==> config.mk <==
export PLATFORM = ihp-sg13g2
export DESIGN_NAME = spi_master
export DESIGN_NICKNAME = d
export VERILOG_FILES = /design/src/rtl/spi_pkg.sv /design/src/rtl/spi_clk_gen.sv /design/src/rtl/spi_master.sv
export SDC_FILE = /design/constraint.sdc
export NUM_CORES = 1
export LEC_CHECK = 0
export BUFFER_PORTS_ARGS = -buffer_cell sg13g2_buf_1
export CAP_MARGIN = 20
export CORE_AREA = 18 18 129 132
export CTS_CLUSTER_SIZE = 5
export DETAILED_ROUTE_END_ITERATION = 6
export DIE_AREA = 0 0 147 150
export GPL_TIMING_DRIVEN = 0
export PLACE_DENSITY = 0.49
export REMOVE_ABC_BUFFERS = 1
export SLEW_MARGIN = 20
export SYNTH_ARGS = -nofsm -noshare
export SYNTH_HDL_FRONTEND = slang
export SYNTH_SLANG_ARGS = --single-unit
==> constraint.sdc <==
create_clock -name clk -period 1.45 [get_ports clk]
set_input_delay 0.29 -clock clk [delete_from_list [all_inputs] [get_ports clk]]
set_output_delay 0.29 -clock clk [all_outputs]
set_load 0.03 [all_outputs]
==> src/rtl/spi_pkg.sv <==
// Shared definitions for the SPI master: FSM state encoding, mode-0 pad
// levels and the width of the shared bit/hold counter.
package spi_pkg;

    typedef enum logic [1:0] {
        IDLE  = 2'd0,
        SHIFT = 2'd1,
        HOLD  = 2'd2
    } spi_state_t;

    // Mode 0: s_clk idles low, sample on rise, launch after fall.
    localparam logic SCLK_IDLE   = 1'b0;
    localparam logic SAMPLE_RISE = 1'b1;
    localparam logic CS_ACTIVE   = 1'b0;
    localparam logic CS_IDLE     = 1'b1;

    // Wide enough for DATA_W (<= 32) falls and CLK_DIV-2 (<= 253) hold cycles.
    localparam int unsigned SPI_CNT_W = 8;

endpackage

==> src/rtl/spi_clk_gen.sv <==
// Serial clock generator: divides clk by CLK_DIV per half-period while
// enabled, and flags the clk edge on which s_clk rises or falls.
module spi_clk_gen
    import spi_pkg::*;
#(
    parameter int CLK_DIV = 4
) (
    input  logic clk,
    input  logic reset_n,
    input  logic en,
    output logic rise_stb,
    output logic fall_stb,
    output logic s_clk
);

    localparam int unsigned CW = $clog2(CLK_DIV + 1);

    logic [CW-1:0] cnt;
    logic          toggle;

    // The first enabled edge is the chip-select fall, so the counter runs
    // 1..CLK_DIV and the first toggle lands CLK_DIV edges after it.
    always_comb begin
        toggle   = en && (cnt == CW'(CLK_DIV));
        rise_stb = toggle && (s_clk == SCLK_IDLE);
        fall_stb = toggle && (s_clk != SCLK_IDLE);
    end

    // Divider counter and s_clk level; parked at idle whenever disabled.
    always_ff @(posedge clk) begin
        if (!reset_n || !en) begin
            cnt   <= '0;
            s_clk <= SCLK_IDLE;
        end else if (toggle) begin
            cnt   <= CW'(1);
            s_clk <= ~s_clk;
        end else begin
            cnt   <= cnt + CW'(1);
        end
    end

endmodule

==> src/rtl/spi_master.sv <==
// SPI mode-0 master, one DATA_W-bit frame per handshake, MSB first.
// Optional SPI_MASTER_LOOPBACK_EN adds a loopback input that samples the
// internal mosi instead of the miso pad.
module spi_master
    import spi_pkg::*;
#(
    parameter int DATA_W  = 8,
    parameter int CLK_DIV = 4
) (
    input  logic              clk,
    input  logic              reset_n,
    input  logic [DATA_W-1:0] tx_data,
    input  logic              tx_valid,
    output logic              tx_ready,
    output logic [DATA_W-1:0] rx_data,
    output logic              rx_valid,
    output logic              busy,
    output logic              s_clk,
    output logic              mosi,
    input  logic              miso,
    output logic              chip_sel
`ifdef SPI_MASTER_LOOPBACK_EN
    ,
    input  logic              loopback
`endif
);

    spi_state_t           state, state_nxt;
    logic [DATA_W-1:0]    tx_sh, rx_sh;
    logic [SPI_CNT_W-1:0] cnt;
    logic                 accept, last_fall, hold_done, clk_en;
    logic                 rise_stb, fall_stb, sample_bit;

    spi_clk_gen #(
        .CLK_DIV(CLK_DIV)
    ) u_clk_gen (
        .clk      (clk),
        .reset_n  (reset_n),
        .en       (clk_en),
        .rise_stb (rise_stb),
        .fall_stb (fall_stb),
        .s_clk    (s_clk)
    );

    // Handshake, frame/hold termination and next-state decode.
    always_comb begin
        tx_ready   = reset_n && (state == IDLE);
        busy       = (state != IDLE);
        accept     = tx_valid && tx_ready;
        clk_en     = (state == SHIFT);
        last_fall  = (state == SHIFT) && fall_stb && (cnt == SPI_CNT_W'(DATA_W - 1));
        hold_done  = (state == HOLD) && (cnt == SPI_CNT_W'(CLK_DIV - 2));
`ifdef SPI_MASTER_LOOPBACK_EN
        sample_bit = loopback ? mosi : miso;
`else
        sample_bit = miso;
`endif
        state_nxt  = state;
        case (state)
            IDLE:    if (accept)    state_nxt = SHIFT;
            SHIFT:   if (last_fall) state_nxt = HOLD;
            HOLD:    if (hold_done) state_nxt = IDLE;
            default:                state_nxt = IDLE;
        endcase
    end

    // State register.
    always_ff @(posedge clk) begin
        if (!reset_n) state <= IDLE;
        else          state <= state_nxt;
    end

    // Shift registers, counter and registered pad outputs. Pads follow the
    // pre-edge state, so chip_sel/mosi appear one cycle after acceptance.
    always_ff @(posedge clk) begin
        if (!reset_n) begin
            tx_sh    <= '0;
            rx_sh    <= '0;
            rx_data  <= '0;
            rx_valid <= 1'b0;
            mosi     <= 1'b0;
            chip_sel <= CS_IDLE;
            cnt      <= '0;
        end else begin
            rx_valid <= last_fall;
            chip_sel <= ((state == SHIFT) && !last_fall) ? CS_ACTIVE : CS_IDLE;
            case (state)
                IDLE: begin
                    cnt  <= '0;
                    mosi <= 1'b0;
                    if (accept) tx_sh <= tx_data;
                end
                SHIFT: begin
                    if (rise_stb == SAMPLE_RISE)
                        rx_sh <= {rx_sh[DATA_W-2:0], sample_bit};
                    if (fall_stb) begin
                        tx_sh <= {tx_sh[DATA_W-2:0], 1'b0};
                        cnt   <= cnt + SPI_CNT_W'(1);
                    end
                    if (last_fall) begin
                        cnt     <= '0;
                        rx_data <= rx_sh;
                        mosi    <= 1'b0;
                    end else begin
                        mosi <= fall_stb ? tx_sh[DATA_W-2] : tx_sh[DATA_W-1];
                    end
                end
                HOLD: begin
                    cnt  <= cnt + SPI_CNT_W'(1);
                    mosi <= 1'b0;
                end
                default: begin
                    cnt  <= '0;
                    mosi <= 1'b0;
                end
            endcase
        end
    end

endmodule

==> results of run 1 <==
## state kept, by name (all words and copies together) (netlist names)
register and count:
u_clk_gen.s_clk 1, mosi 1, cnt 8, rx_sh 8, rx_data 8, rx_valid 1, u_clk_gen.cnt 3, tx_sh 8
chip_sel 1, state 2
## where the power goes
group	total, W	internal [W]	switching (W)
Sequential	0.00155	0.00154	0.00000729
Clock	0.000532	0.000243	0.000288
Combinational	0.0000893	0.0000293	0.0000600
## layout by cell type, fill, tap and decap left out
cell      Yosys  layout
tiehi         1      41
nand3b_1      2       2
buf_2         1       3
o21ai_1      25      25
or2_1         2       2
a22oi_1       1       1
inv_1        13      20
a21oi_1      35      35
and4_1        2       2
nor2_1       16      16
nor4_2        1       1
nand2b_1     13      12
mux2_1        2       2
buf_4         3      10
nor4_1        1       1
or3_1         1       1
nand4_1       4       4
buf_1         5      43
dfrbpq_1     41      41
a221oi_1      8       8
xor2_1        1       1
nand3_1      15      15
and3_1        1       1
nor2b_1       3       2
nand2b_2      1       2
nor3_1        7       7
nor2b_2       2       3
a21o_1        2       2
nand2_1      13      13
xnor2_1       4       4
## through the flow
step / setup TNS (ns) / total power, W / area [um2]
2_1_floorplan: 0 / 0.00163 / 3950
3_3_place_gp: -3.69 / 0.00165 / 4130
3_5_place_dp: -0.360 / 0.00166 / 4260
4_1_cts: 0 / 0.00220 / 4430
5_1_grt: 0 / 0.00227 / 4480
6_report: 0 / 0.00217 / 4480
## final cells by class
class / instances / area, um2
Clock inverter: 7 / 38.1
Inverter: 13 / 70.8
Fill cell: 823 / 7620
Tie cell: 41 / 298
Clock buffer: 9 / 131
Multi-Input combinational cell: 162 / 1580
Sequential cell: 41 / 2010
Timing Repair Buffer: 47 / 354
## kinds of logic after synthesis
family / after synthesis
xor+xnor: 5
flops: 41
buf+inv: 26
other cells: 1
mux: 2
compound gates: 71
simple gates: 84
## worst min path at each step
stage                 endpoint  slack [ns]  cells after the start  startpoint
global placement      rx_sh[4]        0.29                      2    rx_sh[3]
floorplan               cnt[5]        0.28                      2      cnt[5]
finish                rx_sh[0]        0.22                      3        miso
global route          rx_sh[0]        0.21                      3        miso
detailed placement  rx_data[2]        0.29                      2  rx_data[2]
CTS                   rx_sh[0]        0.21                      3        miso
## routing by layer
| layer | routed length [um] | vias up | global-route usage |
|---|---|---|---|
| Metal1 | - | 974 | - |
| Metal2 | 3970 | 798 | 0.131 |
| Metal3 | 3320 | 20 | 0.0797 |
| Metal4 | 89 | 0 | 0 |
| Metal5 | 0 | - | 0 |
## worst max-delay path: stages (launching register included)
cell	delay [ns]
dfrbpq_1	0.19
buf_1	0.17
nor2b_2	0.23
nand4_1	0.20
buf_2	0.19
o21ai_1	0.11
a21oi_1	0.07
## repair_timing
action / in CTS / in global routing
resized for setup: 0 / 7
setup endpoints to repair: 7 / 21
setup buffers: 1 / 4
pin swaps: 1 / 1
==> out/summary.txt, run 1 <==
P&R area growth vs syn: 16.6%
count leader, synth: dfrbpq_1
R2R Path End: rx_data[5]
reg2reg setup slack: 0.16 ns
Final Hold Fails: 0
first-pass GRT wire length: 12400 um
# DRC: 0
TritonCTS clock tree: built
unrepaired setup endpoints after global routing: false
Synth area leader: dfrbpq_1
initial antenna violation count: 0
CORE AREA: 0.0121 mm2
Reg clk slew, reported paths: 0.05 ns
die height: 150 um
Synth top cells by count: 41 x dfrbpq_1, 35 x a21oi_1, 25 x o21ai_1, 16 x nor2_1, 15 x nand3_1
DRT Pass-1 Iters: 4
worst-case reg-to-reg path depth: 6
Worst EP required: 1.56 ns
share of the synthesized area in the top cell type: 0.522
via count: 1792
largest net degree at the start of global routing: 9
worst-skew pair later-pin latency: 0.24 ns
Synth area leaders: dfrbpq_1 52%, a21oi_1 8.3%, o21ai_1 5.9%, nand3_1 3.5%, nand2b_1 3.1%
share of layout cells above drive strength 1: 0.0594
Leak Pwr: 480 nW
FP Rows: 29
fmax: 775 MHz
io pins: 26
mapped cell area: 0.00384 mm2
HP Class: input port to register
Post-Route Utilization: 0.370
Post-CTS Hold Buffers: 0
routed vias/inst: 5.60
Final Instance Count excl. Fillers: 320
setup ws final: 0.160 ns
crit start category: register
# diodes: 0
sequential area share after synthesis: 0.522
mux cell area share after synthesis: 0.00944
Die Wd: 147 um
Slew HR: 0.890
simple logic cell fraction of the synthesized area: 0.200
fin crit period: 1.29 ns
FF+latch count, synth: 41
Worst R2R Start: state[0]
crit path kind: register to register
WL/cell: 23.1 um
CP Data Arrival Time: 1.40 ns
synthesized area per cell: 16.7 um2
placed cells: 299
HPWL Detailed: 5470 um
CTS buffer count: 9
hold slack: 0.223 ns
Final ANT Viol Nets: 0
slew at the pin closest to its max-slew limit: 0.275 ns
vias in the first global route: 1954
PortBufs: 25
largest family of logic cells by synthesized area: simple AND/OR/NAND/NOR gates
xor/xnor share of the synthesized area: 0.0189
clock root buffer: buf_4
CTS H-Tree Depth: 3
post-place setup slack: -0.0637 ns
Clock Tree Buf Depth: 2
fin crit share: 0.890
Layout Skew: 0.00737 ns
total power divided by cell area: 485 mW/mm2
final setup vio count: 0
pins over their fanout limit: 0
Yosys cell types: 31
Compound-Gate Fraction of Synth Area: 0.181
DR iter-0 viols: 85
Max IR drop VDD: 3.46 mV
leading register cell type out of synthesis: dfrbpq_1
Initial Util: 0.318
Setup crit end kind: register
Yosys warnings: 1
MaxCap Viol Count: 0
Cells after Synth: 230
run status: finished, final reports clean
final RePlAce weighted congestion: 0.454
Nets: 327
Pins Over Slew Limit: 0
die area: 0.0221 mm2
n_taps: 0
total grt overflow: 0
crit-path max FO: 8
Routed Wire Length: 7380 um
Critical Path End: rx_data[5]
TritonCTS Sinks: 41
CP Launch Point: state[0]
GRT Total Usage: 0.0510
Note: power is estimated with default switching activity, not from simulation.
==> run 2, diff against run 1 <==
--- a/config.mk
+++ b/config.mk
@@ -13,7 +13,6 @@
 export DIE_AREA = 0 0 147 150
 export GPL_TIMING_DRIVEN = 0
 export PLACE_DENSITY = 0.49
-export REMOVE_ABC_BUFFERS = 1
 export SLEW_MARGIN = 20
 export SYNTH_ARGS = -nofsm -noshare
 export SYNTH_HDL_FRONTEND = slang
==> run 2 against run 1 <==
Net effect: fmax shrank 2.6%; power shrank 1.0%; combinational power is essentially flat; core utilization grew 0.82 points; register-to-register slack lost 0.04 ns; cell count grew 0.94%; sequential share of layout area shrank 0.98 points; clock power shrank 4.7%; worst hold slack gained 0.018 ns; sequential power is essentially flat; count of clock-buffer cells in the layout is the same; largest cell class unchanged; highest routed layer unchanged.
==> out/summary.txt, run 2 (synthesis results as in run 1) <==
first-pass GRT wire length: 11500 um (was 12400 um)
CTS buffer count: 9 (unchanged)
most frequent cells in the layout: 41 x dfrbpq_1, 41 x tiehi, 38 x buf_1 (was 43 x buf_1, 41 x dfrbpq_1, 41 x tiehi)
post-place setup slack: 0.0755 ns (was -0.0637 ns)
Critical Path End: rx_sh[4] (was rx_data[5])
vias in the first global route: 1901 (was 1954)
Setup crit end kind: register (unchanged)
# DRC: 0 (unchanged)
HPWL Detailed: 5420 um (was 5470 um)
total grt overflow: 0 (unchanged)
WP buf/inv: 2 (unchanged)
DRT Pass-1 Iters: 4 (unchanged)
Leak Pwr: 479 nW (was 480 nW)
crit-path cells: nand2b_2, nor4_2, buf_8, buf_1, nand2_1, a21oi_1 (was buf_1, nor2b_2, nand4_1, buf_2, o21ai_1, a21oi_1)
CP Launch Point: u_clk_gen.cnt[0] (was state[0])
P&R area growth vs syn: 19.2% (was 16.6%)
fmax: 754 MHz (was 775 MHz)
DR iter-0 viols: 114 (was 85)
worst-skew pair later-pin latency: 0.23 ns (was 0.24 ns)
Routed Wire Length: 7190 um (was 7380 um)
Pins Over Slew Limit: 0 (unchanged)
largest net degree at the start of global routing: 9 (unchanged)
PortBufs: 25 (unchanged)
fin crit period: 1.33 ns (was 1.29 ns)
Die Wd: 147 um (unchanged)
CP top delay family: simple AND/OR/NAND/NOR gates (unchanged)
crit path kind: register to register (unchanged)
Max IR drop VDD: 3.56 mV (was 3.46 mV)
crit-path max FO: 8 (unchanged)
Layout Skew: 0.00490 ns (was 0.00737 ns)
CP Data Arrival Time: 1.43 ns (was 1.40 ns)
CORE AREA: 0.0121 mm2 (unchanged)
Post-CTS Hold Buffers: 0 (unchanged)
Nets: 330 (was 327)
reg2reg setup slack: 0.12 ns (was 0.16 ns)
HP Class: input port to register (unchanged)
final RePlAce weighted congestion: 0.461 (was 0.454)
Final Hold Fails: 0 (unchanged)
io pins: 26 (unchanged)
run status: finished, final reports clean (unchanged)
initial antenna violation count: 0 (unchanged)
Final ANT Viol Nets: 0 (unchanged)
TritonCTS Sinks: 41 (unchanged)
setup ws final: 0.124 ns (was 0.160 ns)
number of fillers in the final layout: 806 (was 823)
final setup vio count: 0 (unchanged)
die height: 150 um (unchanged)
total power divided by cell area: 469 mW/mm2 (was 485 mW/mm2)
Worst R2R Start: u_clk_gen.cnt[0] (was state[0])
via count: 1810 (was 1792)
Critical Path Slowest Stage Cell: nor4_2 (was nor2b_2)
Reg clk slew, reported paths: 0.04 ns (was 0.05 ns)
Worst EP required: 1.55 ns (was 1.56 ns)
Clock Tree Buf Depth: 2 (unchanged)
clock root buffer: buf_4 (unchanged)
pins over their fanout limit: 0 (unchanged)
unrepaired setup endpoints after global routing: false (unchanged)
Slew HR: 0.869 (was 0.890)
TritonCTS clock tree: built (unchanged)
routed vias/inst: 5.60 (about the same)
MaxCap Viol Count: 0 (unchanged)
R2R Path End: rx_sh[4] (was rx_data[5])
Initial Util: 0.318 (unchanged)
CTS H-Tree Depth: 3 (unchanged)
fin crit share: 0.914 (was 0.890)
share of layout cells above drive strength 1: 0.0805 (was 0.0594)
setup TNS: 0 ns (unchanged)
n_taps: 0 (unchanged)
crit start category: register (unchanged)
Crit path depth: 6 (unchanged)
WL/cell: 22.3 um (was 23.1 um)
GRT Total Usage: 0.0472 (was 0.0510)
# diodes: 0 (unchanged)
FP Rows: 29 (unchanged)
slew at the pin closest to its max-slew limit: 0.328 ns (was 0.275 ns)
crit-path max cell delay: 0.31 ns (was 0.23 ns)
worst-case reg-to-reg path depth: 6 (unchanged)
die area: 0.0221 mm2 (unchanged)
-- run 2: cell type report --
type | instances | area, um2 | share of cell area
flip-flops and latches | 41 | 2010 | 0.438
multi-input cells | 162 | 1580 | 0.344
tie cells | 41 | 298 | 0.0649
repair buffers | 37 | 276 | 0.0602
plain buffers | 13 | 183 | 0.0400
clock buffers | 9 | 131 | 0.0285
inverters | 13 | 70.8 | 0.0154
clock inverters | 7 | 38.1 | 0.00831
-- run 2: layer usage --
metal   vias up  track usage  wire (um)
Metal1      992            -          -
Metal2      794        0.112       3740
Metal3       24       0.0806       3360
Metal4        0            0         87
Metal5        -            0          0
-- run 2: worst min path at each step --
stage | startpoint | end | slack [ns] | depth (start not counted)
floorplan | cnt[5] | cnt[5] | 0.28 | 2
global placement | rx_sh[7] | rx_sh[7] | 0.29 | 2
detailed placement | rx_data[2] | rx_data[2] | 0.29 | 2
CTS | miso | rx_sh[0] | 0.23 | 3
global route | miso | rx_sh[0] | 0.23 | 3
finish | miso | rx_sh[0] | 0.24 | 3
-- run 2: report_power, final --
| part | switching, W | total (W) | internal [W] |
|---|---|---|---|
| Sequential | 0.00000788 | 0.00155 | 0.00155 |
| Combinational | 0.0000595 | 0.0000896 | 0.0000301 |
| Clock | 0.000265 | 0.000507 | 0.000242 |
-- run 2: repair_timing --
action                     4_1_cts  5_1_grt
setup buffers                    0        0
gates resized for setup          0        5
setup endpoints to repair        0       14
-- run 2: metrics by stage --
stage               area, um2   util  hold slack (ns)  cells  power, W
finish                   4580  0.379            0.241    323   0.00215
global route             4580  0.379            0.226    323   0.00223
CTS                      4570  0.378            0.231    323   0.00217
detailed placement       4400  0.364            0.295    307   0.00166
global placement         4320  0.357            0.292    295   0.00166
floorplan                4140      -            0.278    270   0.00163
-- run 2: worst reg2reg max path, stage delays in order, from the launching register on --
cell and delay (ns):
dfrbpq_1 0.23, nand2b_2 0.18, nor4_2 0.31, buf_8 0.16
buf_1 0.16, nand2_1 0.09, a21oi_1 0.07
==> run 3, diff against run 2 <==
--- a/config.mk
+++ b/config.mk
@@ -7,12 +7,12 @@
 export LEC_CHECK = 0
 export BUFFER_PORTS_ARGS = -buffer_cell sg13g2_buf_1
 export CAP_MARGIN = 20
-export CORE_AREA = 18 18 129 132
+export CORE_AREA = 18 18 103 106
 export CTS_CLUSTER_SIZE = 5
 export DETAILED_ROUTE_END_ITERATION = 6
-export DIE_AREA = 0 0 147 150
+export DIE_AREA = 0 0 121 124
 export GPL_TIMING_DRIVEN = 0
-export PLACE_DENSITY = 0.49
+export PLACE_DENSITY = 0.76
 export SLEW_MARGIN = 20
 export SYNTH_ARGS = -nofsm -noshare
 export SYNTH_HDL_FRONTEND = slang
==> constraint.sdc (replaced) <==
create_clock -name clk -period 1.45 [get_ports clk]
set_input_delay 0.145 -clock clk [delete_from_list [all_inputs] [get_ports clk]]
set_output_delay 0.145 -clock clk [all_outputs]
set_load 0.03 [all_outputs]
==> run 3 against run 2 <==
Net effect: design area is 0.20% higher; sequential share of layout area is 0.087 points lower; fmax hardly changed; wire length is 3.7% lower; core utilization is 25 points higher; via count is 2.9% higher; die area is 32% lower; clock power is 0.8% higher; largest cell class unchanged.
==> out/summary.txt, run 3 (synthesis results as in run 1) <==
pins over their fanout limit: 0 (unchanged)
TritonCTS Sinks: 41 (unchanged)
crit start category: register (unchanged)
Max IR drop VDD: 4.57 mV (was 3.56 mV)
routed vias/inst: 5.73 (was 5.60)
initial antenna violation count: 0 (unchanged)
HPWL Detailed: 5180 um (was 5420 um)
GRT Total Usage: 0.0679 (was 0.0472)
HP Class: input port to register (unchanged)
io pins: 26 (unchanged)
FP Rows: 23 (was 29)
die area: 0.0150 mm2 (was 0.0221 mm2)
CTS H-Tree Depth: 3 (unchanged)
run status: finished, final reports clean (unchanged)
post-place setup slack: 0.0674 ns (was 0.0755 ns)
Layout Skew: 0.00413 ns (was 0.00490 ns)
slew at the pin closest to its max-slew limit: 0.302 ns (was 0.328 ns)
DRT Pass-1 Iters: 4 (unchanged)
Initial Util: 0.523 (was 0.318)
worst-skew pair later-pin latency: 0.23 ns (about the same)
PortBufs: 25 (unchanged)
Crit path depth: 8 (was 6)
Final ANT Viol Nets: 0 (unchanged)
Reg clk slew, reported paths: 0.04 ns (about the same)
Post-Route Utilization: 0.625 (was 0.379)
setup TNS: 0 ns (unchanged)
WL/cell: 21.3 um (was 22.3 um)
Routed Wire Length: 6930 um (was 7190 um)
share of layout cells above drive strength 1: 0.0738 (was 0.0805)
design area: 0.00459 mm2 (was 0.00458 mm2)
Worst R2R Start: u_clk_gen.s_clk (was u_clk_gen.cnt[0])
worst-case reg-to-reg path depth: 8 (was 6)
Hold Path Depth: 3 (unchanged)
fin crit share: 0.914 (about the same)
Clock Tree Buf Depth: 2 (unchanged)
die height: 124 um (was 150 um)
TritonCTS clock tree: built (unchanged)
DR iter-0 viols: 98 (was 114)
final setup vio count: 0 (unchanged)
crit path kind: register to register (unchanged)
CORE AREA: 0.00734 mm2 (was 0.0121 mm2)
Final Hold Fails: 0 (unchanged)
Nets: 332 (was 330)
CTS buffer count: 9 (unchanged)
CP Data Arrival Time: 1.40 ns (was 1.43 ns)
crit-path max cell delay: 0.24 ns (was 0.31 ns)
Slew HR: 0.880 (was 0.869)
unrepaired setup endpoints after global routing: false (unchanged)
area post-placement: 0.00440 mm2 (unchanged)
Critical Path Slowest Stage Cell: dfrbpq_1 (was nor4_2)
Worst EP required: 1.53 ns (was 1.55 ns)
Pins Over Slew Limit: 0 (unchanged)
Most Frequent Cell on Critical Path: buf_4
vias in the first global route: 1875 (was 1901)
reg2reg setup slack: 0.12 ns (about the same)
# DRC: 0 (unchanged)
PnR Total Power: 0.00215 W (about the same)
setup ws final: 0.125 ns (was 0.124 ns)
Setup crit end kind: register (unchanged)
final RePlAce weighted congestion: 0.467 (was 0.461)
Die Wd: 121 um (was 147 um)
# diodes: 0 (unchanged)
via count: 1863 (was 1810)
most frequent cells in the layout: 41 x buf_1, 41 x dfrbpq_1, 41 x tiehi (was 41 x dfrbpq_1, 41 x tiehi, 38 x buf_1)
Leak Pwr: 188 nW (was 479 nW)
fin crit period: 1.33 ns (about the same)
hold wc startpoint: miso (unchanged)
largest net degree at the start of global routing: 9 (unchanged)
clock root buffer: buf_4 (unchanged)
Worst Hold End: rx_sh[0] (unchanged)
n_taps: 0 (unchanged)
CP top delay family: buffers and inverters (was simple AND/OR/NAND/NOR gates)
fmax: 755 MHz (was 754 MHz)
first-pass GRT wire length: 11300 um (was 11500 um)
total grt overflow: 0 (unchanged)
crit-path max FO: 8 (unchanged)
MaxCap Viol Count: 0 (unchanged)
R2R Path End: tx_sh[7] (was rx_sh[4])
total power divided by cell area: 469 mW/mm2 (about the same)
crit-path cells: nor2b_2, buf_8, buf_2, nand3_1, buf_4, a21o_1, buf_4, a221oi_1 (was nand2b_2, nor4_2, buf_8, buf_1, nand2_1, a21oi_1)
WP buf/inv: 4 (was 2)
number of fillers in the final layout: 405 (was 806)
P&R area growth vs syn: 19.4% (was 19.2%)
-- run 3: worst max-delay path by stage --
stage	from	end	slack, ns
6_report	u_clk_gen.s_clk	tx_sh[7]	0.12
3_5_place_dp	u_clk_gen.s_clk	tx_sh[7]	0.07
3_3_place_gp	u_clk_gen.cnt[0]	mosi	0.19
2_1_floorplan	u_clk_gen.s_clk	tx_sh[1]	0.28
5_1_grt	u_clk_gen.s_clk	tx_sh[7]	0.03
4_1_cts	u_clk_gen.s_clk	tx_sh[7]	0.05
-- run 3: through the flow --
| step | cells | hold slack, ns |
|---|---|---|
| 2_1_floorplan | 270 | 0.244 |
| 6_report | 325 | 0.0865 |
| 3_5_place_dp | 307 | 0.300 |
| 4_1_cts | 323 | 0.0812 |
| 3_3_place_gp | 295 | 0.291 |
| 5_1_grt | 325 | 0.0774 |
-- run 3: worst min-delay path, stage by stage --
cell,delay [ns]
buf_1,0.05
nand2_1,0.03
a21oi_1,0.05
-- run 3: layout make-up --
cell class | count | area (um2) | share of cell area
buffer | 13 | 183 | 0.0399
clock buffer | 9 | 131 | 0.0284
clock inverter | 7 | 38.1 | 0.00830
inverter | 13 | 70.8 | 0.0154
multi-input combinational | 162 | 1570 | 0.343
sequential | 41 | 2010 | 0.437
tie | 41 | 298 | 0.0648
timing repair buffer | 39 | 288 | 0.0628
-- run 3: timing repair --
action / CTS / global route
hold buffers: 0 / 0
hold endpoints to repair: 0 / 0
setup endpoints to repair: 0 / 9
setup buffers: 0 / 2
gates resized for setup: 0 / 2
-- run 3: power breakdown --
| part | switching, W | internal (W) |
|---|---|---|
| clock | 0.000268 | 0.000242 |
| combinational | 0.0000605 | 0.0000291 |
| sequential | 0.00000843 | 0.00155 |
| total | 0.000337 | 0.00182 |
-- run 3: metal layers --
metal | routed length (um) | up-vias | GRT usage
Metal4 | 273 | 0 | 0.00153
Metal1 | - | 982 | -
Metal3 | 3000 | 46 | 0.103
Metal2 | 3650 | 835 | 0.174
Metal5 | 0 | - | 0
